File: config.mk
export PLATFORM = asap7
export DESIGN_NAME = l2_fwd_in_unpacker
export DESIGN_NICKNAME = d
export VERILOG_FILES = /design/src/rtl/l2_fwd_in_unpacker.sv
export SDC_FILE = /design/constraint.sdc
export NUM_CORES = 1
export LEC_CHECK = 0
export ABC_CLOCK_PERIOD_IN_PS = 1820
export BUFFER_PORTS_ARGS = -buffer_cell BUFx3_ASAP7_75t_R
export CORE_MARGIN = 1
export CORE_UTILIZATION = 28
export CORNER = TC
export DETAILED_ROUTE_END_ITERATION = 16
export PLACE_DENSITY = 0.55
export SKIP_CTS_REPAIR_TIMING = 1
export SLEW_MARGIN = 20
export SYNTH_ARGS = -nofsm -noshare
export SYNTH_HDL_FRONTEND = slang
export SYNTH_SLANG_ARGS = --single-unit
File: constraint.sdc
# times in ps, capacitances in fF
create_clock -name clk -period 1820 [get_ports clk]
set_clock_uncertainty 20 [all_clocks]
set_input_delay 91 -clock clk [delete_from_list [all_inputs] [get_ports clk]]
set_output_delay 91 -clock clk [all_outputs]
set_load 1 [all_outputs]
File: src/rtl/l2_fwd_in_unpacker.sv
// ----------------------------------------------------------------------------
// l2_fwd_in_unpacker
//
// Reassembles a forward-plane NoC packet arriving at an L2 into one complete
// forward message (coh_msg, req_id, addr, sparse line, word_mask).
// Packet layout: HEAD (coh_msg, req_id, word_mask), address flit, then one
// data flit per set bit of word_mask in ascending word order. The final flit
// of the packet carries the TAIL preamble, every flit between HEAD and the
// final one carries BODY. The finished message is held in a one-entry output
// register until the L2 takes it. Framing violations drop the flit, discard
// the partial message and set a sticky proto_err.
//
// Ports:
//   clk, rst        clock, asynchronous active-high reset
//   noc_valid/ready flit handshake; noc_data is {preamble, payload}
//   fwd_valid/ready message handshake to the L2 forward-input port
//   fwd_coh_msg     message type
//   fwd_req_id      requestor id
//   fwd_addr        line address
//   fwd_line        line data, word i at [i*WORD_W +: WORD_W], unmasked = 0
//   fwd_word_mask   valid words of fwd_line
//   proto_err       sticky framing error, cleared by err_clr
//   msg_cnt         delivered-message count (wraps)
// ----------------------------------------------------------------------------
module l2_fwd_in_unpacker #(
   parameter int NOC_W       = 66,
   parameter int MSG_W       = 5,
   parameter int CID_W       = 4,
   parameter int WORDS       = 4,
   parameter int WORD_W      = 64,
   parameter int LINE_ADDR_W = 27
) (
   input  logic                      clk,
   input  logic                      rst,
   input  logic                      noc_valid,
   output logic                      noc_ready,
   input  logic [NOC_W-1:0]          noc_data,
   output logic                      fwd_valid,
   input  logic                      fwd_ready,
   output logic [MSG_W-1:0]          fwd_coh_msg,
   output logic [CID_W-1:0]          fwd_req_id,
   output logic [LINE_ADDR_W-1:0]    fwd_addr,
   output logic [WORDS*WORD_W-1:0]   fwd_line,
   output logic [WORDS-1:0]          fwd_word_mask,
   output logic                      proto_err,
   input  logic                      err_clr,
   output logic [15:0]               msg_cnt
);

   localparam logic [1:0] PRE_HEAD = 2'b10;
   localparam logic [1:0] PRE_BODY = 2'b00;
   localparam logic [1:0] PRE_TAIL = 2'b01;

   localparam logic [1:0] S_IDLE = 2'd0;
   localparam logic [1:0] S_HDR  = 2'd1;
   localparam logic [1:0] S_DATA = 2'd2;
   localparam logic [1:0] S_OUT  = 2'd3;

   localparam logic [WORDS-1:0] ONE_W = WORDS'(1);

   localparam int COH_HI  = NOC_W - 3;
   localparam int RID_HI  = COH_HI - MSG_W;
   localparam int MASK_HI = RID_HI - CID_W;

   logic [1:0]             state;
   logic [MSG_W-1:0]       coh_msg_r;
   logic [CID_W-1:0]       req_id_r;
   logic [WORDS-1:0]       mask_r;
   logic [WORDS-1:0]       pending_r;
   logic [LINE_ADDR_W-1:0] addr_r;
   logic [WORDS*WORD_W-1:0] line_r;

   logic                   accept;
   logic [1:0]             pre;
   logic                   flit_err;
   logic [WORDS-1:0]       pending_rest;
   logic [WORDS-1:0]       pending_low;
   logic                   unused_bits;

   assign noc_ready = (state != S_OUT);
   assign fwd_valid = (state == S_OUT);
   assign accept    = noc_valid && noc_ready;
   assign pre       = noc_data[NOC_W-1 -: 2];

   // Pending mask with its lowest set bit removed, and that bit isolated.
   assign pending_rest = pending_r & (pending_r - ONE_W);
   assign pending_low  = pending_r & (~pending_r + ONE_W);

   // Payload bits beyond the decoded fields are intentionally ignored.
   assign unused_bits = ^noc_data;

   assign fwd_coh_msg   = coh_msg_r;
   assign fwd_req_id    = req_id_r;
   assign fwd_addr      = addr_r;
   assign fwd_line      = line_r;
   assign fwd_word_mask = mask_r;

   // Framing check: each state expects exactly one preamble. HEAD mid-message
   // and 2'b11 never match an expected code, so they fall out as errors too.
   always_comb begin
      flit_err = 1'b0;
      if (accept) begin
         case (state)
            S_IDLE:  flit_err = (pre != PRE_HEAD);
            S_HDR:   flit_err = (pre != ((mask_r == '0) ? PRE_TAIL : PRE_BODY));
            S_DATA:  flit_err = (pre != ((pending_rest == '0) ? PRE_TAIL : PRE_BODY));
            default: flit_err = 1'b0;
         endcase
      end
   end

   always_ff @(posedge clk or posedge rst) begin
      if (rst) begin
         state     <= S_IDLE;
         coh_msg_r <= '0;
         req_id_r  <= '0;
         mask_r    <= '0;
         pending_r <= '0;
         addr_r    <= '0;
         line_r    <= '0;
         msg_cnt   <= '0;
      end else if (flit_err) begin
         state <= S_IDLE;
      end else begin
         case (state)
            S_IDLE: begin
               if (accept) begin
                  coh_msg_r <= noc_data[COH_HI  -: MSG_W];
                  req_id_r  <= noc_data[RID_HI  -: CID_W];
                  mask_r    <= noc_data[MASK_HI -: WORDS];
                  line_r    <= '0;
                  state     <= S_HDR;
               end
            end
            S_HDR: begin
               if (accept) begin
                  addr_r    <= noc_data[LINE_ADDR_W-1:0];
                  pending_r <= mask_r;
                  state     <= (mask_r == '0) ? S_OUT : S_DATA;
               end
            end
            S_DATA: begin
               if (accept) begin
                  for (int i = 0; i < WORDS; i++) begin
                     if (pending_low[i])
                        line_r[i*WORD_W +: WORD_W] <= noc_data[WORD_W-1:0];
                  end
                  pending_r <= pending_rest;
                  if (pending_rest == '0)
                     state <= S_OUT;
               end
            end
            default: begin
               if (fwd_ready) begin
                  state   <= S_IDLE;
                  msg_cnt <= msg_cnt + 16'd1;
               end
            end
         endcase
      end
   end

   // A new error in the same cycle as err_clr wins.
   always_ff @(posedge clk or posedge rst) begin
      if (rst)
         proto_err <= 1'b0;
      else if (flit_err)
         proto_err <= 1'b1;
      else if (err_clr)
         proto_err <= 1'b0;
   end

endmodule
Word-level counts from Yosys, hierarchy flattened

Cells that the tools add are included.
Widths: inputs -> output; s select.

Bits in registers: 319
Bits in latches: 0
RAM bits: 0
Bits in read-only memories: 0
Input port bits: 71
Output and inout port bits: 315
Word-level logic and storage cells: 80
Memories: 0

Add/sub/neg operators: 3
$mul: 0
Divide/modulo/power cells: 0
$lt $le $gt $ge: 0
Eq/ne operators: 18
Shifts and indexed selects: 0
Mux-type cells: 24
Bitwise gates (word level): 5
Reduce and logical (&&, ||, !) cells: 18

Operator list:

| cell                  | number |
|---|---|
| $mux 256              | 2 |
| $pmux 256 s2          | 1 |
| $mux 64               | 4 |
| $reduce_and 5->1      | 5 |
| $ne 2x2->1 const B    | 9 |
| $add 16x1->16 const B | 1 |
| $mux 2                | 6 |
| $ne 3x3->1 const B    | 4 |
| $reduce_and 3->1      | 3 |
| $and 4x4->4           | 2 |
| $logic_not 4->1       | 2 |
| $mux 4                | 2 |
| $pmux 4 s2            | 1 |
| $mux 1                | 6 |
| $pmux 2 s3            | 1 |
| $reduce_bool 2->1     | 3 |
| $reduce_bool 5->1     | 1 |
| $add 4x1->4 const B   | 1 |
| $eq 2x2->1 const B    | 2 |
| $ne 2x1->1            | 2 |
| $not 4->4             | 1 |
| $reduce_and 4->1      | 1 |
| $sub 4x1->4 const B   | 1 |
| $pmux 1 s3            | 1 |
| other kinds (5)       | 6 |

Logic depth before layout (Yosys ltp)

Gate-level depths: netlist of the first run.

Word-level depth: 9
Depth in mapped cells: 9
Mapped depth without buffers: 6

Worst setup path after synthesis of the first run

Ideal clock, no wire load.

Path type: flip-flop to flip-flop
From: register state[0]
To: register line_r[100], in the netlist fwd_line[100]
Library setup time: 26.9 ps
Arrival: 351.3 ps
Required time: 1773.1 ps
Slack: 1421.8 ps
Cell stages (with the launch flop): 10
Path buffers: 3
Clock period less this slack: 398.2 ps
Cells stage by stage: DFFASRHQNx1 -> XOR2x2 -> XNOR2x2 -> OR5x1 -> OA21x2 -> BUFx6f -> BUFx2 -> BUFx3 -> OR3x1 -> OAI21x1

Word-level cells in the longest chain between the ends: 5
Elaborated cells on any way between the ends: 14
Classes of those cells: 6 x eq/ne; 3 x mux; 1 x bitwise; 4 x reduce/logical

RTL lines:

| element                                                | RTL line | source |
|---|---|---|
| from (decl)                                            | 65       | `logic [1:0] state;` |
| from (signal assigned)                                 | 139      | `state <= (mask_r == '0) ? S_OUT : S_DATA;` |
| $eq 2x2->1 (tied with other cells)                     | 103, 125 |  |
| $pmux 1 s3 / $logic_and 1x1->1 (equally long branches) | 103, 82  |  |
| $mux 1                                                 | 102      | `if (accept) begin` |
| $not 1->1 (no source line)                             | -        |  |
| $reduce_and 5->1 (no source line)                      | -        |  |
| to (signal, indexed assignment)                        | 146      | `line_r[i*WORD_W +: WORD_W] <= noc_data[WORD_W-1:0];` |
| to (decl)                                              | 71       | `logic [WORDS*WORD_W-1:0] line_r;` |

Parallel ways exist; a longest one is shown, timed or not.
A chain may end at the register's enable or synchronous reset.

Worst setup path after layout of the first run

From: register state[1]
To: register line_r[3], in the netlist fwd_line[3]

The elaborated chain is that of the path after synthesis.

==> metrics, run 1 <==
R2R depth 8; maximum clock rate 1.54 GHz; WL/cell 2.63 um; Primary FF master, synth DFFASRHQNx1; RSZ-0062 raised after global routing false; Die Footprint 901 um^2; CTS tree done; Final Hold Viols 0; kind of critical path flop to flop; DRC Markers 0; Critical Path Sink Type flop; hold path depth 2; Critical Path Fanout Max 41; relative slew slack 16.3%; Layout Utilization 36.1%; initial core utilization 28.2%; Die X 30.0 um; H-tree depth 1; Post-layout nets 2,247; drt first pass iters 5; RR Startpoint state[1]; area share of and/or/nand/nor cells after synthesis 14.9%; xor and xnor area share after synthesis 1.11%; clock sinks 319; Hold Path Class primary input to flop; top-count cell post-synth INVx1; Area contributors post-synth DFFASRHQNx1 (55%), OAI21x1 (14%), OR3x1 (10%), INVx1 (6.5%), NAND2x1 (2.8%); Port Buf Inserts 385; ANT cells 0; worst-skew pair later-pin latency 93 ps; synthesized area 220 um^2; synth warn 1; Compound-Gate Fraction of Synth Area 18.8%; P_leak 0.220 uW; WL final 6.42 mm; number of DRC markers in iteration 0 342; Clock Path Buffers 3; Max VDD drop 1160 uV; vias per inst 6.81; Startpoint Class flop; Gate Count Post-Synth 1,498; final period utilization 35.7%; Final ANT Viol Nets 0; setup slack at placement 1156 ps; number of distinct library cells after synthesis 31; crit path launch state[1]; CP Capture Point fwd_line[3]; CTS Buf Count 19; R2R Path End fwd_line[3]; Die Y 30.0 um; vias post-DR 16,647; largest net degree at the start of global routing 147; Reg2Reg Setup Slack 1170 ps; first-pass GRT wire length 9.40 mm; slew of the pin with the lowest slew margin 268 ps; final instance area 280 um^2; Std-Cell Rows 103; Synth top area share 55.0%; area of placed instances 269 um^2; Placer Congestion 0.559; Pins Over Slew Limit 0; Post-synth top cells INVx1 (324), DFFASRHQNx1 (319), OAI21x1 (268), OR3x1 (259), BUFx2 (80); post-synth top area cell DFFASRHQNx1; PwrDens 3700 nW/um^2; MaxCap Viol Count 0; clock slew at reported path FFs 19 ps; Core Footprint 778 um^2; final setup fails 0; setup ws final 1170 ps; Mean Syn Cell Area 0.147 um^2; share of cells above drive strength 1 25.4%; fillers 3,805; async set-reset flop share out of synthesis 100%; I/O pin count 386; #FFs+latches synth 319; largest family of logic cells by synthesized area compound AO/OA/AOI/OAI gates; shortest period the worst path allows 650 ps; sequential area share after synthesis 55.0%; vias in the first global route 14,981; GRT Overall Usage 8.33%; status finished clean; total negative slack 0 ps; DPL Wire Length 4.53 mm; Area Growth Syn to Fin 27.7%; CP Data Arrival Time 695 ps; adder-cell share of the synthesized area 0.0597%; Root Driver BUFx8; total gr overflow 0; Data required, critical path 1865 ps
cell families (layout without fill, tap and decap cells):
logic type      after synthesis  after routing
buf+inv                     428            800
other cells                   1            319
compound gates              367            367
simple gates                367            367
fa+ha+maj                     1              1
flops                       319            319
xor+xnor                     15             15
stage by stage:
step	power (uW)	hold slack, ps	cells
global placement	874	36.4	2372
finish	1040	5.22	2446
global route	1080	0.202	2446
CTS	1030	-5.85	2407
detailed placement	878	36.5	2374
floorplan	680	34.8	1816
how the worst min path moves through the flow:
stage                       start            end  slack [ps]
floorplan           fwd_line[100]  fwd_line[100]          35
detailed placement  fwd_line[248]  fwd_line[248]          36
finish               noc_data[16]   fwd_addr[16]           5
global route         noc_data[16]   fwd_addr[16]         0.2
global placement    fwd_line[191]  fwd_line[191]          36
CTS                  noc_data[58]  fwd_req_id[3]          -6
registers in the layout, summed over array words and instances, names as in the netlist:
register	count
proto_err	1
fwd_coh_msg	5
fwd_word_mask	4
msg_cnt	16
fwd_line	256
state	2
fwd_req_id	4
fwd_addr	27
pending_r	4
where the power goes:
| part | internal (uW) | total, uW | switching, uW |
|---|---|---|---|
| sequential | 323 | 402 | 78.3 |
| clock | 81.9 | 157 | 74.9 |
| combinational | 223 | 478 | 255 |
| total | 628 | 1040 | 408 |
metal layers:
metal	wire length (um)	part of all wire (%)	GRT usage, %	vias to the layer above
M7	0	0	0	-
M6	0	0	0	0
M5	285	4.4	2.18	0
M4	656	10	2.50	260
M3	3070	48	16.6	1173
M2	2410	38	19.6	9430
M1	-	-	-	5784
final cells by class:
class	instances	area, um^2	area share, %
flip-flops and latches	319	121	43.1
tie cells	319	14.0	4.97
inverters	324	14.2	5.07
clock buffers	29	7.12	2.54
multi-input cells	750	76.5	27.3
well taps	258	7.52	2.68
clock inverters	4	0.554	0.198
repair buffers	443	39.7	14.1
critical path, stage by stage (launching register included):
cell,delay (ps)
DFFASRHQNx1,109
INVx1,50
AND4x1,52
OR5x1,36
OA21x2,41
BUFx6f,41
NOR2x2,79
BUFx3,73
OAI21x1,33
layout by cell type (no fill, tap or decap):
cell,netlist,final
AND2x2,9,9
AND3x1,3,3
AND4x1,5,5
AO21x1,46,46
AO221x1,1,1
AO32x1,1,1
BUFx10,0,4
BUFx16f,0,17
BUFx2,80,40
BUFx24,0,2
BUFx3,22,395
BUFx6f,2,9
BUFx8,0,5
CKINVDCx5p33,0,1
DFFASRHQNx1,319,319
INVx1,324,323
INVx3,0,2
INVx4,0,2
MAJx2,1,1
NAND2x1,71,71
NOR2x1,3,3
NOR2x2,5,5
NOR3x1,1,1
OA211x2,1,1
OA21x2,44,44
OA222x2,1,1
OA31x2,2,2
OAI21x1,268,268
OAI22x1,3,3
OR2x2,2,2
OR3x1,259,259
OR3x2,1,1
OR4x1,4,4
OR5x1,4,4
TIEHIx1,1,319
XNOR2x1,2,2
XNOR2x2,12,12
XOR2x2,1,1
(Power assumes the default switching activity.)
==> run 2: changes to the inputs <==
ABC_AREA = 1   (was default)
ABC_CLOCK_PERIOD_IN_PS = 540   (was 1820)
PLACE_DENSITY = 0.57   (was 0.55)
clock period = 540 ps   (was 1820 ps; I/O delays follow)
==> run 2 against run 1 <==
Effect of this change: clock power increased to 3.6 times the previous value; non-clock buffer count up 322; combinational power rose to 4.0 times the previous value; via count is 8.6% higher; sequential cell count did not move; power grew to 3.6 times the previous value; first-iteration DRC count shrank 18%; critical path depth is 4 higher; cell area rose by 13%.
==> metrics, run 2 <==
MaxCap Viol Count 0 (unchanged); Clock Path Buffers 3 (unchanged); Core Footprint 825 um^2 (+6.1%); Layout Utilization 38.3% (+2.2 points); final period utilization 92.8% (+57 points); RSZ-0062 raised after global routing false; Final ANT Viol Nets 0 (unchanged); Area Growth Syn to Fin 35.2%; Mean Syn Cell Area 0.154 um^2 (+5.3%); M2 wire length 2.48 mm (+2.5%); DPL Wire Length 4.74 mm (+4.6%); top-count cell post-synth OAI21x1; H-tree depth 1 (unchanged); routed wl M3 3.40 mm (+11%); Max VDD drop 5290 uV (+360%); largest net degree at the start of global routing 85 (-42%); WL/cell 2.41 um (-8.1%); slew of the pin with the lowest slew margin 214 ps (-53.4 ps); setup ws final 38.7 ps (-1132 ps); Clk pwr share 15.5% (+0.4 points); final setup fails 0 (unchanged); Placer Congestion 0.554 (-1.0%); Gate Count Post-Synth 1,512 (+0.93%); drt first pass iters 4 (-1); shortest period the worst path allows 501 ps (-148 ps); Critical Path Fanout Max 38 (-7.3%); Die Footprint 954 um^2 (+5.9%); total gr overflow 0 (unchanged); clock sinks 319 (unchanged); CTS tree done; DRC Markers 0 (unchanged); P_int 2160 uW (+240%); Port Buf Inserts 385 (unchanged); vias in the first global route 15,000 (+0.13%); I/O pin count 386 (unchanged); #FFs+latches synth 319 (unchanged); kind of critical path flop to flop; P_leak 0.257 uW (+17%); status finished clean; Critical Path Sink Type flop; initial core utilization 28.3% (+0.060 points); sw frac 41.3% (+1.9 points); Die Y 30.9 um (+2.9%); number of DRC markers in iteration 0 282 (-18%); sequential area share after synthesis 51.8% (-3.3 points); WL final 6.76 mm (+5.2%); R2R Path End fwd_addr[22]; Hold Slack 3.62 ps (-1.60 ps); R2R depth 12 (+4); vias post-DR 18,078 (+8.6%); number of distinct library cells after synthesis 28 (-9.7%); setup slack at placement 80.3 ps (-1076 ps); fillers 3,883 (+2.0%); Startpoint Class flop; Final Hold Viols 0 (unchanged); clock slew at reported path FFs 17 ps (-2 ps); Area contributors post-synth DFFASRHQNx1 (52%), OAI21x1 (27%), INVx1 (6.2%), NAND2x1 (3.9%), BUFx12f (2.8%); CTS Buf Count 20 (+1); Std-Cell Rows 106 (+2.9%); Pins Over Slew Limit 0 (unchanged); ANT cells 0 (unchanged); worst-skew pair later-pin latency 93 ps (about the same); Synth top area share 51.8% (-3.3 points); vias per inst 6.46 (-5.1%); PwrDens 11,700 nW/um^2 (+220%); crit-path cells INVx3, NAND2x2, NAND2x1, XOR2x1, OAI21x1, NOR2x2, AND3x1, BUFx6f, NAND2x1, BUFx2, OAI21x1, BUFx2; GRT Overall Usage 7.94% (-0.39 points); commonest non-fill, non-tap cell in the layout OAI21x1; Post-synth top cells OAI21x1 (550), INVx1 (333), DFFASRHQNx1 (319), NAND2x1 (104), BUFx2 (61); most frequent cells in the layout OAI21x1 (550), BUFx3 (405), BUFx2 (338); total negative slack 0 ps (unchanged); fin cells 2,800 (+14%); relative slew slack 33.0% (+17 points); maximum clock rate 1.99 GHz (+30%); Root Driver BUFx8; first-pass GRT wire length 9.49 mm (+1.0%); crit path launch state[1]; M4 routed WL 632 um (-3.7%); async set-reset flop share out of synthesis 100% (unchanged); synth warn 1 (unchanged); Cells after DPL 2,427 (+2.2%); Hold Path Class primary input to flop; Post-layout nets 2,591 (+15%); Seq pwr share 32.1% (-6.7 points); RR Startpoint state[1]; CP Capture Point fwd_addr[22]; CP max stage cell DFFASRHQNx1; Primary FF master, synth DFFASRHQNx1; max FFs per register 256 (unchanged); largest stage delay on the critical path 97 ps (-11 ps); switching pwr 1520 uW (+270%); share of cells above drive strength 1 33.2% (+7.8 points); Reg2Reg Setup Slack 39 ps (-1132 ps); Data required, critical path 591 ps (-1274 ps); Die X 30.9 um (+2.9%); CP Data Arrival Time 552 ps (-143 ps); synthesized area 234 um^2 (+6.3%); part of the power in combinational logic 52.4% (+6.3 points); post-synth top area cell DFFASRHQNx1
run 2: changes by cell type in the layout (fill, tap and decap cells not counted), sizes merged, moves of 17 or more:
cell,previous run,this run
AOI21,0,17
AO21,46,5
OA21,44,1
BUF,472,795
OR3,260,2
OAI21,268,550
NOR2,8,29
NAND2,71,106
run 2: how the worst min path moves through the flow:
stage,start,endpoint,slack [ps],depth (start not counted)
2_1_floorplan,err_clr,proto_err,4,1
3_3_place_gp,err_clr,proto_err,19,2
3_5_place_dp,err_clr,proto_err,19,2
4_1_cts,err_clr,proto_err,-87,2
5_1_grt,noc_data[62],fwd_line[254],-0.5,6
6_report,noc_data[39],fwd_line[103],4,6
run 2: worst max-delay path: cells and delay by family (launching register included):
family | cells | cell delay (ps)
simple gates | 5 | 142
compound gates | 2 | 36
buf+inv | 4 | 116
xor+xnor | 1 | 29
flops | 1 | 97
run 2: routing by layer:
layer	vias up	GRT usage [%]	part of all wire, %
M1	6411	-	-
M2	10313	18.1	37
M3	1088	16.3	50
M4	262	2.61	9.4
M5	4	1.79	3.7
M6	0	0.0518	0.044
M7	-	0	0
run 2: power by group through the flow:
stage	logic [uW]	registers [uW]	clock network, uW
after CTS	1830	1180	579
after global placement	1810	1200	0
after floorplan	1190	1180	0
final	1930	1180	571
after detailed placement	1830	1200	0
after global routing	2040	1200	600
run 2: cells by family (layout without fill, tap and decap cells):
logic type	after synthesis	after routing	share of synthesized area (%)
compound gates	573	573	28.5
buf+inv	432	1136	11.5
simple gates	172	172	7.16
flops	319	319	51.8
xor+xnor	15	15	1.04
other cells	1	319	0.0187
run 2: area by class of cell:
| cell class | instances | area, um^2 | area share (%) |
|---|---|---|---|
| multi-input cells | 760 | 85.8 | 27.2 |
| flip-flops and latches | 319 | 121 | 38.3 |
| inverters | 335 | 14.9 | 4.72 |
| well taps | 266 | 7.76 | 2.46 |
| repair buffers | 765 | 64.0 | 20.3 |
| clock buffers | 30 | 7.81 | 2.48 |
| tie cells | 319 | 14.0 | 4.42 |
| clock inverters | 6 | 0.569 | 0.180 |
run 2: per-stage QoR:
step,total power [uW],cell area (um^2)
after floorplan,2360,247
after global placement,3010,283
after detailed placement,3020,283
after CTS,3590,291
after global routing,3840,316
final,3680,316
==> run 3: changes to the inputs <==
CELL_PAD_IN_SITES_DETAIL_PLACEMENT = 1   (was default)
CELL_PAD_IN_SITES_GLOBAL_PLACEMENT = 1   (was default)
PLACE_DENSITY = 0.65   (was 0.57)
==> run 3 against run 2 <==
Effect of this change: non-clock buffer count stayed put; sequential cell count stayed put; sequential share of layout area grew 0.11 points; critical path depth is 1 lower; critical endpoint is now fwd_line[93]; final cell count hardly changed; clock-buffer cell count rose by 1; worst setup slack got worse by 0.32 ps; cell area down 0.28%; power is 0.46% lower; worst hold slack got worse by 1.9 ps; global-route usage increased by 0.37 points.
==> metrics, run 3 (synthesis gave the netlist of run 2 again) <==
CP Data Arrival Time 552 ps (about the same); P_leak 0.254 uW (-0.85%); first-pass GRT wire length 9.91 mm (+4.4%); H-tree depth 1 (unchanged); final setup fails 0 (unchanged); WL/cell 2.57 um (+6.3%); number of DRC markers in iteration 0 273 (-3.2%); relative slew slack 31.3% (-1.7 points); final instance area 315 um^2 (-0.28%); share of cells above drive strength 1 33.2% (-0.053 points); Port Buf Inserts 385 (unchanged); RSZ-0062 raised after global routing false; Max VDD drop 4920 uV (-7.1%); Reg2Reg Setup Slack 38 ps (about the same); slew of the pin with the lowest slew margin 220 ps (+5.56 ps); total negative slack 0 ps (unchanged); Layout Utilization 38.1% (-0.11 points); kind of critical path flop to flop; vias post-DR 18,032 (-0.25%); maximum clock rate 1.99 GHz (about the same); PwrDens 11,600 nW/um^2 (-0.18%); GRT Overall Usage 8.31% (+0.37 points); DPL Wire Length 4.83 mm (+2.1%); Pins Over Slew Limit 0 (unchanged); CTS Buf Count 20 (unchanged); Core Footprint 825 um^2 (unchanged); Root Driver BUFx8; shortest period the worst path allows 502 ps (+0.316 ps); Clock Path Buffers 3 (unchanged); vias in the first global route 15,731 (+4.9%); Placer Congestion 0.543 (-1.9%); largest net degree at the start of global routing 80 (-5.9%); ANT cells 0 (unchanged); Hold Slack 1.77 ps (-1.85 ps); DRC Markers 0 (unchanged); I/O pin count 386 (unchanged); Post-layout nets 2,591 (unchanged); total gr overflow 0 (unchanged); max FFs per register 256 (unchanged); commonest non-fill, non-tap cell in the layout OAI21x1; CTS tree done; Std-Cell Rows 106 (unchanged); most frequent cells in the layout OAI21x1 (550), BUFx3 (409), BUFx2 (339); Die Footprint 954 um^2 (unchanged); Area Growth Syn to Fin 34.8%; Final Hold Viols 0 (unchanged); initial core utilization 28.3% (unchanged); Die Y 30.9 um (unchanged); clock slew at reported path FFs 22 ps (+5 ps); Data required, critical path 590 ps (about the same); Hold Path Class primary input to flop; status finished clean; WL final 7.18 mm (+6.2%); clock sinks 319 (unchanged); Die X 30.9 um (unchanged); area of placed instances 282 um^2 (-0.11%); Critical Path Fanout Max 54 (+42%); vias per inst 6.44 (-0.18%); Final ANT Viol Nets 0 (unchanged); final period utilization 92.9% (about the same); MaxCap Viol Count 0 (unchanged); worst-skew pair later-pin latency 93 ps (about the same); Critical Path Sink Type flop; Startpoint Class flop; drt first pass iters 4 (unchanged)
-- run 3: metrics by stage --
step                      worst slack (ps)  power [uW]  instances
final                                 38.3        3670       2798
after floorplan                       58.7        2360       1830
after CTS                             70.2        3580       2462
after detailed placement              80.1        3030       2428
after global routing                  27.5        3820       2798
after global placement                87.9        3010       2428
-- run 3: metal layers --
metal  vias up  global-route usage (%)  routed length [um]
M1        6409                       -                   -
M2       10411                    19.5                2730
M6           0                       0                   0
M7           -                       0                   0
M4         253                    2.12                 527
M3         959                    17.1                3700
M5           0                    1.82                 225
-- run 3: cell type report --
type                            count  area (um^2)
Sequential cell                   319          121
Tap cell                          266         7.76
Inverter                          335         14.9
Clock inverter                      3        0.248
Tie cell                          319         14.0
Fill cell                        4909          510
Clock buffer                       31         7.64
Multi-Input combinational cell    760         85.8
Timing Repair Buffer              765         63.6
-- run 3: worst max-delay path: stages (launching register included) --
cell and delay, ps:
DFFASRHQNx1 104, NAND2x2 50, NAND2x1 24, XOR2x1 30
OAI21x1 20, NOR2x2 22, NAND3x1 25, BUFx6f 30
BUFx6f 35, OAI21x1 29, OAI21x1 13, BUFx2 23
-- run 3: path summary, 6_finish.rpt --
path	cells past startpoint	startpoint	end
setup / recovery	11	state[0]	fwd_line[93]
hold / removal	6	noc_data[9]	fwd_line[137]
setup reg to reg	11	state[0]	fwd_line[93]
hold reg to reg	1	pending_r[3]	pending_r[3]
max in group asynchronous	6	rst	fwd_line[171]
min in group asynchronous	6	rst	fwd_line[25]
-- run 3: power by group --
part / total [uW] / switching [uW] / internal (uW)
Clock: 550 / 256 / 293
Sequential: 1180 / 128 / 1050
Combinational: 1930 / 1140 / 797
Total: 3670 / 1520 / 2140
